[config.mk]
export PLATFORM = asap7
export DESIGN_NAME = control_unit
export DESIGN_NICKNAME = d
export VERILOG_FILES = /design/src/rtl/control_unit.sv
export SDC_FILE = /design/constraint.sdc
export NUM_CORES = 1
export LEC_CHECK = 0
export BUFFER_PORTS_ARGS = -buffer_cell BUFx2_ASAP7_75t_R
export CAP_MARGIN = 25
export CORE_MARGIN = 1
export CORE_UTILIZATION = 47
export CORNER = BC
export DETAILED_ROUTE_END_ITERATION = 8
export PLACE_DENSITY = 0.72
export SLEW_MARGIN = 20
export SYNTH_ARGS = -nofsm -noshare
export SYNTH_HDL_FRONTEND = slang
export SYNTH_SLANG_ARGS = --single-unit
[constraint.sdc]
# times in ps, capacitances in fF
create_clock -name clk -period 550 [get_ports clk]
set_clock_uncertainty 15 [all_clocks]
set_input_delay 27.5 -clock clk [delete_from_list [all_inputs] [get_ports clk]]
set_output_delay 27.5 -clock clk [all_outputs]
set_load 5 [all_outputs]
[src/rtl/control_unit.sv]
// Multi-cycle sequencer: owns the PC, the instruction register, the zero flag and the write-back strobe.
// Latency: 4 cycles per executed ALU instruction (FETCH/DECODE/EXEC/WB), 2 per skipped instruction or jump.
// No backpressure: ROM and register bank are assumed single-cycle; start is only honoured in IDLE/HALT.
//
// Ports:
//   clk, reset      rising-edge clock, synchronous active-high reset
//   start           level; launches a run from IDLE or restarts from HALT
//   inst            ROM data for the current address
//   alu_zero        combinational ALU zero result, latched at write-back
//   mem_en          ROM enable (FETCH only)
//   address         ROM address, equal to the PC register
//   ir              instruction register driving the interpreter
//   reg_we          register-bank write strobe (WB only)
//   halted          high while in HALT
//   state           registered FSM state
//   inst_count      retired instructions, saturating at 255
module control_unit #(
    parameter int          ADDR_W   = 4,
    parameter int          PROG_LEN = 9,
    parameter logic [3:0]  HALT_OP  = 4'hF,
    parameter logic [3:0]  JMP_OP   = 4'hE
) (
    input  logic              clk,
    input  logic              reset,
    input  logic              start,
    input  logic [15:0]       inst,
    input  logic              alu_zero,
    output logic              mem_en,
    output logic [ADDR_W-1:0] address,
    output logic [15:0]       ir,
    output logic              reg_we,
    output logic              halted,
    output logic [2:0]        state,
    output logic [7:0]        inst_count
);

    localparam logic [2:0] S_IDLE   = 3'd0;
    localparam logic [2:0] S_FETCH  = 3'd1;
    localparam logic [2:0] S_DECODE = 3'd2;
    localparam logic [2:0] S_EXEC   = 3'd3;
    localparam logic [2:0] S_WB     = 3'd4;
    localparam logic [2:0] S_HALT   = 3'd5;

    localparam logic [ADDR_W-1:0] LAST_PC    = ADDR_W'(PROG_LEN - 1);
    // One extra bit so PROG_LEN == 2**ADDR_W is representable for the jump range check.
    localparam logic [ADDR_W:0]   PROG_LEN_W = (ADDR_W + 1)'(PROG_LEN);

    logic [ADDR_W-1:0] pc;
    logic              zflag;
    logic [1:0]        cond;
    logic [3:0]        op;
    logic [ADDR_W-1:0] jmp_target;
    logic              cond_true;
    logic              target_ok;
    logic              at_last;
    logic [7:0]        count_inc;

    assign cond       = ir[15:14];
    assign op         = ir[13:10];
    assign jmp_target = ir[ADDR_W-1:0];
    assign target_ok  = ({1'b0, jmp_target} < PROG_LEN_W);
    assign at_last    = (pc == LAST_PC);
    assign count_inc  = (inst_count == 8'hFF) ? inst_count : inst_count + 8'd1;

    always_comb begin
        cond_true = 1'b0;
        case (cond)
            2'b00:   cond_true = 1'b1;
            2'b01:   cond_true = zflag;
            2'b10:   cond_true = ~zflag;
            default: cond_true = 1'b0;
        endcase
    end

    always_ff @(posedge clk) begin
        if (reset) begin
            state      <= S_IDLE;
            pc         <= '0;
            ir         <= '0;
            zflag      <= 1'b0;
            inst_count <= '0;
        end else begin
            case (state)
                S_IDLE: begin
                    if (start) state <= S_FETCH;
                end
                S_FETCH: begin
                    ir    <= inst;
                    state <= S_DECODE;
                end
                S_DECODE: begin
                    if (op == HALT_OP) begin
                        state <= S_HALT;
                    end else if (!cond_true) begin
                        // Skipped: end-of-program is tested before the increment so PC never wraps.
                        if (at_last) begin
                            state <= S_HALT;
                        end else begin
                            pc    <= pc + 1'b1;
                            state <= S_FETCH;
                        end
                    end else if (op == JMP_OP) begin
                        inst_count <= count_inc;
                        if (target_ok) begin
                            pc    <= jmp_target;
                            state <= S_FETCH;
                        end else begin
                            state <= S_HALT;
                        end
                    end else begin
                        state <= S_EXEC;
                    end
                end
                S_EXEC: begin
                    state <= S_WB;
                end
                S_WB: begin
                    zflag      <= alu_zero;
                    inst_count <= count_inc;
                    if (at_last) begin
                        state <= S_HALT;
                    end else begin
                        pc    <= pc + 1'b1;
                        state <= S_FETCH;
                    end
                end
                S_HALT: begin
                    if (start) begin
                        pc    <= '0;
                        zflag <= 1'b0;
                        state <= S_FETCH;
                    end
                end
                default: begin
                    state <= S_IDLE;
                end
            endcase
        end
    end

    // Moore outputs decoded from registered state only.
    assign mem_en  = (state == S_FETCH);
    assign reg_we  = (state == S_WB);
    assign halted  = (state == S_HALT);
    assign address = pc;

endmodule
### Word-level counts from Yosys, hierarchy flattened

Index checks and enable logic that the tools add are counted.

| operators by class | value |
|---|---|
| add/sub/neg operators | 2 |
| order comparisons | 1 |
| equality and inequality tests | 18 |
| multiplexer cells | 22 |
| bitwise gates (word level) | 1 |
| reductions and logical operators | 9 |

Operators by type and width:

| cell | number |
|---|---|
| $mux 8 | 4 |
| $mux 4 | 6 |
| $mux 3 | 6 |
| $pmux 8 s2 | 1 |
| $pmux 3 s5 | 1 |
| $eq 4x4->1 const B | 3 |
| $pmux 4 s3 | 1 |
| $add 8x1->8 const B | 1 |
| $eq 8x8->1 const B | 1 |
| $ne 2x2->1 const B | 4 |
| $eq 3x2->1 const B | 2 |
| $eq 3x3->1 const B | 2 |
| $ne 3x3->1 const B | 2 |
| $reduce_and 5->1 | 1 |
| $add 4x1->4 const B | 1 |
| $lt 4x4->1 const B | 1 |
| $reduce_and 4->1 | 1 |
| $reduce_bool 2->1 | 2 |
| $eq 3x1->1 const B | 1 |
| $logic_not 3->1 | 1 |
| $pmux 1 s3 | 1 |
| $reduce_bool 3->1 | 1 |
| $eq 2x1->1 const B | 1 |
| $eq 2x2->1 const B | 1 |
| other kinds (7) | 7 |

| storage, ports and cells | value |
|---|---|
| register bits after elaboration | 32 |
| bits of input ports | 20 |
| output and inout port bits | 34 |
| word-level logic and storage cells | 58 |

### Longest topological paths before layout

Gate-level depths: netlist of run 1.

| depth | value |
|---|---|
| word-level depth | 6 |
| gate-level depth with buffers | 8 |
| gate-level depth less buffers | 6 |

### Worst setup path after synthesis of run 1

No wires, ideal clock.

| timing path | value |
|---|---|
| kind | flip-flop to flip-flop |
| from | reg state[1] |
| to | reg inst_count[1] |
| setup time | 15.0 ps |
| arrival time | 175.2 ps |
| data required time | 520.0 ps |
| setup slack | 344.8 ps |
| stages on the path, launching flop included | 8 |
| buffers on the path | 1 |
| clock period less this slack | 205.2 ps |
| path through | DFFHQNx1 INVx2 OR3x2 INVx4 AO21x2 BUFx6f AND5x2 AO21x2 |

| between the ends | value |
|---|---|
| cells in the longest elaborated chain, start to end | 3 |
| elaborated cells on any way between the ends | 8 |
| classes of those cells | eq/ne: 5; mux: 1; reduce/logical: 2 |

RTL lines:

| item | RTL line | RTL |
|---|---|---|
| from (decl) | 33 | `output logic [2:0] state,` |
| from (signal assigned) | 77 | `state <= S_IDLE;` |
| from (signal assigned) | 85 | `if (start) state <= S_FETCH;` |
| from (signal assigned) | 89 | `state <= S_DECODE;` |
| $eq 3x3->1 * | - |  |
| via reg_we | 31 | `output logic reg_we,` |
| $reduce_bool 2->1 (no line) | - |  |
| $reduce_and 4->1 (no line) | - |  |
| to (signal assigned) | 103 | `inst_count <= count_inc;` |
| to (signal assigned) | 119 | `inst_count <= count_inc;` |
| to (decl) | 34 | `output logic [7:0] inst_count` |

Mark *: on every way through the listed nets, which the timed path passes. The rest lies on a longest branch.
A chain may end at the register's enable or synchronous reset.

### Final worst setup path of run 1

| timing path | value |
|---|---|
| from | reg state[0] |
| to | out mem_en |

| between the ends | value |
|---|---|
| cells in the longest elaborated chain, start to end | 1 |

RTL lines:

| item | RTL line | RTL |
|---|---|---|
| $eq 3x1->1 | 142 | `assign mem_en = (state == S_FETCH);` |
| to (decl) | 28 | `output logic mem_en,` |

No other way between the ends.

==> results of run 1 <==
-- repair_timing --
item,in CTS,in global routing
hold endpoints to repair,3,1
setup endpoints to repair,0,0
hold buffers,1,1
-- layer usage --
layer / vias up / global-route usage / routed length (um)
M2: 963 / 0.162 / 205
M4: 29 / 0.0441 / 62
M3: 127 / 0.126 / 211
M7: - / 0 / 0
M6: 0 / 0 / 0
M5: 0 / 0.0284 / 24
M1: 813 / - / -
-- flip-flops by register name (all words and copies together), names as in the netlist --
name,cells
inst_count,8
zflag,1
state,3
address,4
ir,16
-- how the worst min path moves through the flow --
stage,from,slack [ps],cells past startpoint,to
2_1_floorplan,reset,25,2,state[2]$_SDFFE_PP0P_
3_3_place_gp,reset,34,2,state[2]$_SDFFE_PP0P_
3_5_place_dp,reset,34,2,state[2]$_SDFFE_PP0P_
4_1_cts,alu_zero,0.1,3,zflag$_SDFFE_PP0P_
5_1_grt,reset,2,3,state[2]$_SDFFE_PP0P_
6_report,reset,3,3,state[2]$_SDFFE_PP0P_
-- power breakdown --
part	total [mW]	internal (mW)	switching, mW
Clock	0.0543	0.0219	0.0324
Combinational	0.0449	0.0203	0.0245
Sequential	0.0984	0.0941	0.00430
-- worst max-delay path, stage by stage (launching register included) --
cell      delay, ps
DFFHQNx1         66
OR3x2            50
INVx1            48
BUFx2            31
-- final cells by class --
class | count | area (sq um)
fillers | 318 | 20.4
multi-input cells | 123 | 13.3
flip-flops and latches | 32 | 9.33
repair buffers | 55 | 4.01
inverters | 41 | 1.94
well taps | 52 | 1.52
clock buffers | 7 | 0.598
clock inverters | 1 | 0.0729
-- metrics by stage --
stage	cell area [sq um]	instances	hold slack (ps)	power (mW)
6_report	30.7	311	2.54	0.198
5_1_grt	30.7	311	1.54	0.203
4_1_cts	30.7	310	0.129	0.198
3_5_place_dp	29.9	301	34.2	0.147
3_3_place_gp	29.9	301	33.8	0.147
2_1_floorplan	25.4	205	25.5	0.137
-- kinds of logic after synthesis --
kind of cell / count (synthesis) / synth area share
AOI/OAI and AO/OA: 56 / 0.272
xor gates and xnor gates: 1 / 0.00631
buffers and inverters: 50 / 0.110
DFF: 32 / 0.367
and+or+nand+nor: 66 / 0.244
-- synthesized netlist by cell type (all sizes together) --
| master | count | area, sq um |
|---|---|---|
| AOI22 | 1 | 0.146 |
| INV | 41 | 1.94 |
| OAI21 | 1 | 0.117 |
| AO221 | 2 | 0.292 |
| AOI211 | 3 | 0.525 |
| NAND2 | 5 | 0.437 |
| OR3 | 11 | 0.991 |
| OR5 | 1 | 0.117 |
| AO32 | 3 | 0.350 |
| AO31 | 3 | 0.700 |
| XNOR2 | 1 | 0.160 |
| AOI21 | 5 | 0.583 |
| BUF | 9 | 0.860 |
| OR2 | 19 | 1.66 |
| AND5 | 1 | 0.292 |
| NOR2 | 7 | 0.612 |
| NOR3 | 1 | 0.160 |
| DFFHQN | 32 | 9.33 |
| AND4 | 2 | 0.204 |
| AND2 | 6 | 0.525 |
| AO21 | 11 | 0.991 |
| AND3 | 9 | 0.787 |
| OA21 | 4 | 0.408 |
| OA33 | 4 | 0.583 |
| OA211 | 19 | 2.22 |
| OR4 | 4 | 0.408 |
==> flow_metrics.py, run 1 <==
metrics = {
    "status": {
        "status": "finished, final reports clean",
    },
    "yosys": {
        "netlist_instances": 205,
        "ys_seq_area_frac": 0.367,
        "synth_area_sq_um": 25.4,
        "synth_area_per_cell_sq_um": 0.124,
        "syn_nets": 225,
        "yosys_warnings": 1,
        "synth_seq_cells": 32,
        "synthDistinctLibCells": 33,
    },
    "power_and_ir_drop": {
        "p_leak_nw": 19.5,
        "powerDensity_mw_per_mm2": 6430,
        "ir_drop_mv": 1.18,
    },
    "sta": {
        "rsz0062_at_grt": "false",
        "fin_tns_setup_ps": 0,
        "finalMaxSlewViolations": 0,
        "setup_viol": 0,
        "fmax_ghz": 3.55,
        "hold_viol": 0,
        "fin_crit_ps": 282,
        "slew_headroom": 0.624,
        "layout_setup_ws_ps": 268,
        "fin_crit_sh": 0.513,
        "worstMarginPinSlew_ps": 120,
    },
    "placed_design": {
        "place.gp.congestion": 0.557,
        "preCtsSetupSlack_ps": 314,
        "hpwl_um": 382,
        "numPortBuffers": 53,
    },
    "worst_setup_path": {
        "timing.rr.start": "state[0]$_SDFFE_PP0P_",
        "crit_arrival_ps": 240,
        "critPathCaptureType": "output port",
        "critPathCapture": "mem_en",
        "rrSetupSlack_ps": 326,
        "cp_max_fo": 18,
        "reg2reg_to": "ir[10]$_SDFFE_PP0P_",
        "start_kind": "flip-flop",
        "worstSetupPathType": "reg2out",
        "critPathLaunch": "state[0]$_SDFFE_PP0P_",
        "required_ps": 507,
        "r2r_cells": 3,
    },
    "detailed_routing": {
        "drtIter0Drc": 38,
        "dr_total_vias": 1932,
        "first_pass_iters": 3,
        "routed_via_density": 6.21,
        "drc": 0,
        "wire_per_inst_um": 1.62,
        "ant_nets": 0,
        "wirelength_um": 503,
    },
    "die": {
        "initial_utilization": 0.496,
        "core-area_sq_um": 51.2,
        "die_h_um": 9.35,
        "die_area_sq_um": 87.4,
        "chipWidth_um": 9.35,
        "placement_rows": 26,
        "io_pins": 54,
    },
    "hold_path": {
        "hold_path.class": "in2reg",
    },
    "grt": {
        "grt_max_degree": 28,
        "grtUsageTotal": 0.0730,
        "grt-ovfl-total": 0,
        "grt_pass1_wl_um": 811,
        "grt_pass1_vias": 1849,
    },
    "layout": {
        "utilization": 0.601,
        "diodes": 0,
        "area_growth_pct": 21.0,
        "drive_gt1_frac": 0.494,
        "layout_common_cells": "60 x BUFx2, 37 x INVx1, 32 x DFFHQNx1",
        "fin_nets": 278,
        "final_common_cell": "BUFx2",
    },
    "clock_tree": {
        "numCtsBuffers": 5,
        "clkTransAtPathRegs_ps": 24,
        "cts_max_level": 2,
        "clockRootBuffer": "BUFx2",
        "clk_latency_ps": 38,
        "cts_tree": "built",
        "cts_buffer_depth": 2,
        "postCtsSetupBuffers": 0,
        "clock-sinks": 32,
        "cts_resized": 0,
    },
    "run": {
        "maxCapViolations": 0,
    },
}
Power figures use the tool's default switching activity.
==> run 2: changes to the inputs <==
==> constraint.sdc (replaced) <==
# times in ps, capacitances in fF
create_clock -name clk -period 270 [get_ports clk]
set_clock_uncertainty 15 [all_clocks]
set_input_delay 13.5 -clock clk [delete_from_list [all_inputs] [get_ports clk]]
set_output_delay 13.5 -clock clk [all_outputs]
set_load 5 [all_outputs]
==> flow_metrics.py, run 2 (synthesis gave the netlist of run 1 again) <==
metrics = {
    "status": {
        "status": "finished, final reports clean",
    },
    "sta": {
        "setup_viol": 0,
        "fin_crit_sh": 0.919,
        "hold_viol": 0,
        "worstMarginPinSlew_ps": 69.1,
        "finalMaxSlewViolations": 0,
        "fin_crit_ps": 248,
        "fmax_ghz": 4.03,
        "fin_tns_setup_ps": 0,
        "rsz0062_at_grt": "false",
        "slew_headroom": 0.784,
    },
    "die": {
        "initial_utilization": 0.496,
        "die_h_um": 9.35,
        "die_area_sq_um": 87.4,
        "chipWidth_um": 9.35,
        "io_pins": 54,
        "placement_rows": 26,
        "core-area_sq_um": 51.2,
    },
    "placed_design": {
        "hpwl_um": 387,
        "place.gp.congestion": 0.554,
        "numPortBuffers": 53,
        "place_area_sq_um": 30.0,
    },
    "detailed_routing": {
        "wirelength_um": 540,
        "wire_per_inst_um": 1.63,
        "dr_total_vias": 2058,
        "ant_nets": 0,
        "routed_via_density": 6.20,
        "first_pass_iters": 2,
        "drc": 0,
        "drtIter0Drc": 48,
    },
    "layout": {
        "area_growth_pct": 27.2,
        "diodes": 0,
        "final_common_cell": "BUFx2",
        "drive_gt1_frac": 0.536,
        "layout_common_cells": "80 x BUFx2, 36 x INVx1, 32 x DFFHQNx1",
        "fill_cells": 298,
        "fin_nets": 299,
        "design_area_sq_um": 32.3,
        "largest_reg_flops": 16,
        "largest_register": "ir",
    },
    "grt": {
        "grt_util_m4": 0.0455,
        "grt_pass1_wl_um": 852,
        "grtUsageTotal": 0.0765,
        "grt_pass1_vias": 1973,
        "grtUsagem2": 0.160,
        "top_usage_layer": "M2",
        "grt.m3_usage": 0.141,
        "grt_max_degree": 19,
        "grt-ovfl-total": 0,
    },
    "clock_tree": {
        "clock-sinks": 32,
        "cts_tree": "built",
        "cts_buffer_depth": 2,
        "clockRootBuffer": "BUFx2",
        "numCtsBuffers": 5,
        "clkTransAtPathRegs_ps": 24,
        "clk_latency_ps": 38,
        "cts_max_level": 2,
    },
    "hold_path": {
        "min_path_cells": 4,
        "hold-path-endpoint": "ir[3]$_SDFFE_PP0P_",
        "hold_path_startpoint": "inst[3]",
        "hold_path.class": "in2reg",
    },
    "worst_setup_path": {
        "required_ps": 242,
        "cp_max_fo": 18,
        "critPathCaptureType": "output port",
        "rrSetupSlack_ps": 57,
        "start_kind": "flip-flop",
        "crit_arrival_ps": 220,
        "r2r_cells": 6,
        "worstSetupPathType": "reg2out",
        "timing.rr.start": "state[0]$_SDFFE_PP0P_",
        "reg2reg_to": "inst_count[1]$_SDFFE_PP0P_",
    },
    "run": {
        "maxCapViolations": 0,
    },
    "power_and_ir_drop": {
        "p_leak_nw": 20.5,
        "powerDensity_mw_per_mm2": 12600,
        "ir_drop_mv": 2.96,
        "finalPower_mw": 0.408,
    },
}
==> run 2: changes by cell type in the layout (fill, tap and decap cells not counted) <==
| cell | before | now |
|---|---|---|
| BUFx2 | 60 | 80 |
| BUFx3 | 0 | 1 |
| INVx2 | 2 | 3 |
| INVx1 | 37 | 36 |
==> run 2: final cells by class <==
cell class,count,area [sq um],share of cell area
flip-flops and latches,32,9.33,0.289
multi-input cells,123,13.3,0.411
well taps,52,1.52,0.0470
clock inverters,1,0.0729,0.00226
repair buffers,76,5.55,0.172
inverters,41,1.95,0.0605
clock buffers,7,0.598,0.0185
==> run 2: worst max-delay path by stage <==
stage,start,to,cells past startpoint
after global placement,state[0]$_SDFFE_PP0P_,ir[4]$_SDFFE_PP0P_,3
after floorplan,state[1]$_SDFFE_PP0P_,inst_count[1]$_SDFFE_PP0P_,7
after CTS,state[0]$_SDFFE_PP0P_,mem_en,3
after global routing,state[0]$_SDFFE_PP0P_,mem_en,3
final,state[0]$_SDFFE_PP0P_,mem_en,3
after detailed placement,state[0]$_SDFFE_PP0P_,ir[7]$_SDFFE_PP0P_,3
==> run 2: through the flow <==
stage / hold WS [ps] / worst slack (ps) / util / instances
after detailed placement: 20.5 / 46.2 / 0.586 / 302
after global placement: 21.2 / 47.0 / 0.586 / 302
after floorplan: 11.5 / 64.8 / - / 205
after CTS: 6.35 / 2.52 / 0.631 / 332
final: 6.93 / 21.8 / 0.631 / 332
after global routing: 5.60 / 12.0 / 0.631 / 332
==> run 2: repair_timing <==
action | 4_1_cts | 5_1_grt
setup buffers | 0 | 0
setup endpoints to repair | 0 | 1
hold buffers | 22 | 0
resized for setup | 0 | 1
endpoints found under the hold margin | 26 | 0
==> run 2: worst max-delay path, cell delays in order (launching register included) <==
cell      delay [ps]
DFFHQNx1          66
OR3x2             51
INVx2             32
BUFx2             27
==> run 2: metal layers <==
metal	up-vias	wire length (um)
M4	23	67
M6	0	0
M3	123	238
M1	855	-
M2	1057	212
M5	0	22
M7	-	0
==> run 2: where the power goes <==
| group | total [mW] | internal (mW) | leakage [nW] | switching, mW |
|---|---|---|---|---|
| sequential | 0.201 | 0.192 | 5.23 | 0.00894 |
| clock | 0.108 | 0.0447 | 0.440 | 0.0638 |
| combinational | 0.0987 | 0.0463 | 14.8 | 0.0523 |
| total | 0.408 | 0.283 | 20.5 | 0.125 |
==> run 3: changes to the inputs <==
==> constraint.sdc (replaced) <==
# times in ps, capacitances in fF
create_clock -name clk -period 270 [get_ports clk]
set_clock_uncertainty 15 [all_clocks]
set_input_delay 13.5 -clock clk [delete_from_list [all_inputs] [get_ports clk]]
set_output_delay 13.5 -clock clk [all_outputs]
set_load 1 [all_outputs]
==> flow_metrics.py, run 3 (synthesis gave the netlist of run 1 again) <==
metrics = {
    "status": {
        "status": "finished, final reports clean",
    },
    "placed_design": {
        "preCtsSetupSlack_ps": 45.5,
        "hpwl_um": 392,
        "place.gp.congestion": 0.555,
        "dpl.cell_count": 302,
        "numPortBuffers": 53,
    },
    "die": {
        "core-area_sq_um": 51.2,
        "die_h_um": 9.35,
        "placement_rows": 26,
        "chipWidth_um": 9.35,
        "die_area_sq_um": 87.4,
        "io_pins": 54,
        "initial_utilization": 0.496,
    },
    "worst_setup_path": {
        "path_cells": "OR3x2 > INVx2 > BUFx2",
        "required_ps": 242,
        "critPathCaptureType": "output port",
        "cp_max_fo": 18,
        "cp_top_family": "flip-flops",
        "path_buf_inv": 2,
        "slowest_delay_ps": 66,
        "worstSetupPathType": "reg2out",
        "cpMaxStageDelayCell": "DFFHQNx1",
        "start_kind": "flip-flop",
        "crit_arrival_ps": 215,
    },
    "power_and_ir_drop": {
        "cellInternalPower_mw": 0.280,
        "p_sw_mw": 0.107,
        "ir_drop_mv": 2.80,
        "switching_share": 0.276,
        "finalPower_mw": 0.387,
        "comb_power_share": 0.214,
        "powerDensity_mw_per_mm2": 12000,
        "clkPwrFrac": 0.267,
        "p_leak_nw": 20.5,
        "seqPwrFrac": 0.519,
    },
    "detailed_routing": {
        "routed_via_density": 6.15,
        "ant_nets": 0,
        "dr_total_vias": 2036,
        "drtIter0Drc": 51,
        "wirelength_um": 539,
        "first_pass_iters": 4,
        "drc": 0,
        "wire_per_inst_um": 1.63,
    },
    "clock_tree": {
        "clkTransAtPathRegs_ps": 23,
        "cts_buffer_depth": 2,
        "clock-sinks": 32,
        "numCtsBuffers": 5,
        "cts_tree": "built",
        "clk_latency_ps": 37,
        "cts_max_level": 2,
        "clockRootBuffer": "BUFx2",
    },
    "hold_path": {
        "hold_path.class": "in2reg",
    },
    "layout": {
        "largest_reg_flops": 16,
        "area_growth_pct": 26.9,
        "fin_nets": 299,
        "layout_common_cells": "80 x BUFx2, 36 x INVx1, 32 x DFFHQNx1",
        "drive_gt1_frac": 0.534,
        "final_common_cell": "BUFx2",
        "fill_cells": 298,
        "diodes": 0,
        "layout.cells.non_filler": 331,
        "utilization": 0.630,
        "multi_input_area_sq_um": 13.3,
        "seq_area_sq_um": 9.33,
        "largest_register": "ir",
    },
    "sta": {
        "fin_crit_sh": 0.900,
        "slew_headroom": 0.779,
        "fmax_ghz": 4.11,
        "layout_setup_ws_ps": 26.9,
        "rsz0062_at_grt": "false",
        "finalMaxSlewViolations": 0,
        "fin_tns_setup_ps": 0,
        "worstMarginPinSlew_ps": 70.8,
        "hold_viol": 0,
        "setup_viol": 0,
        "fin_crit_ps": 243,
    },
    "run": {
        "maxCapViolations": 0,
    },
    "grt": {
        "grt_max_degree": 19,
        "grt-ovfl-total": 0,
        "grt_pass1_wl_um": 859,
        "grtUsageTotal": 0.0767,
        "grt_pass1_vias": 1902,
    },
}
==> run 3: cell types whose count changed in the layout (fill, tap and decap cells not counted) <==
cell | previous run | this run
INVx3 | 1 | 0
==> run 3: area by class of cell <==
type,instances,area share
well taps,52,0.0471
multi-input cells,123,0.412
flip-flops and latches,32,0.290
clock buffers,7,0.0186
repair buffers,76,0.172
inverters,41,0.0606
==> run 3: metal layers <==
metal  track usage  up-vias  routed length, um
M6               0        0                  0
M3           0.139      126                240
M7               0        -                  0
M4          0.0469       27                 65
M1               -      854                  -
M2           0.163     1029                208
M5          0.0284        0                 23
==> run 3: through the flow <==
step	hold slack [ps]	area, sq um
after floorplan	11.5	25.4
after global placement	21.1	30.0
after detailed placement	20.7	30.0
after CTS	2.50	32.2
after global routing	1.43	32.2
final	3.20	32.2
==> run 3: worst paths after layout <==
path / cells after the start / slack, ps / endpoint / start
setup reg to reg: 6 / 57 / inst_count[1]$_SDFFE_PP0P_ / state[0]$_SDFFE_PP0P_
setup / recovery: 3 / 27 / mem_en / state[0]$_SDFFE_PP0P_
hold reg to reg: 1 / 35 / inst_count[6]$_SDFFE_PP0P_ / inst_count[6]$_SDFFE_PP0P_
hold / removal: 4 / 3 / state[0]$_SDFFE_PP0P_ / start
==> run 3: power by group through the flow <==
stage          logic [mW]  registers [mW]  clock network (mW)
2_1_floorplan      0.0590           0.205                   0
3_3_place_gp       0.0760           0.208                   0
3_5_place_dp       0.0761           0.208                   0
4_1_cts            0.0830           0.201               0.105
5_1_grt            0.0868           0.201               0.109
6_report           0.0830           0.201               0.103
==> run 3: timing repair <==
action	CTS	global route
hold endpoints to repair	26	0
resized for setup	0	1
setup buffers	0	0
hold buffers	22	0
setup endpoints to repair	0	1
==> run 3: worst min-delay path: cells and delay by family <==
kind | cells | cell delay, ps
AOI/OAI and AO/OA | 1 | 16
and+or+nand+nor | 2 | 28
buffers and inverters | 1 | 11
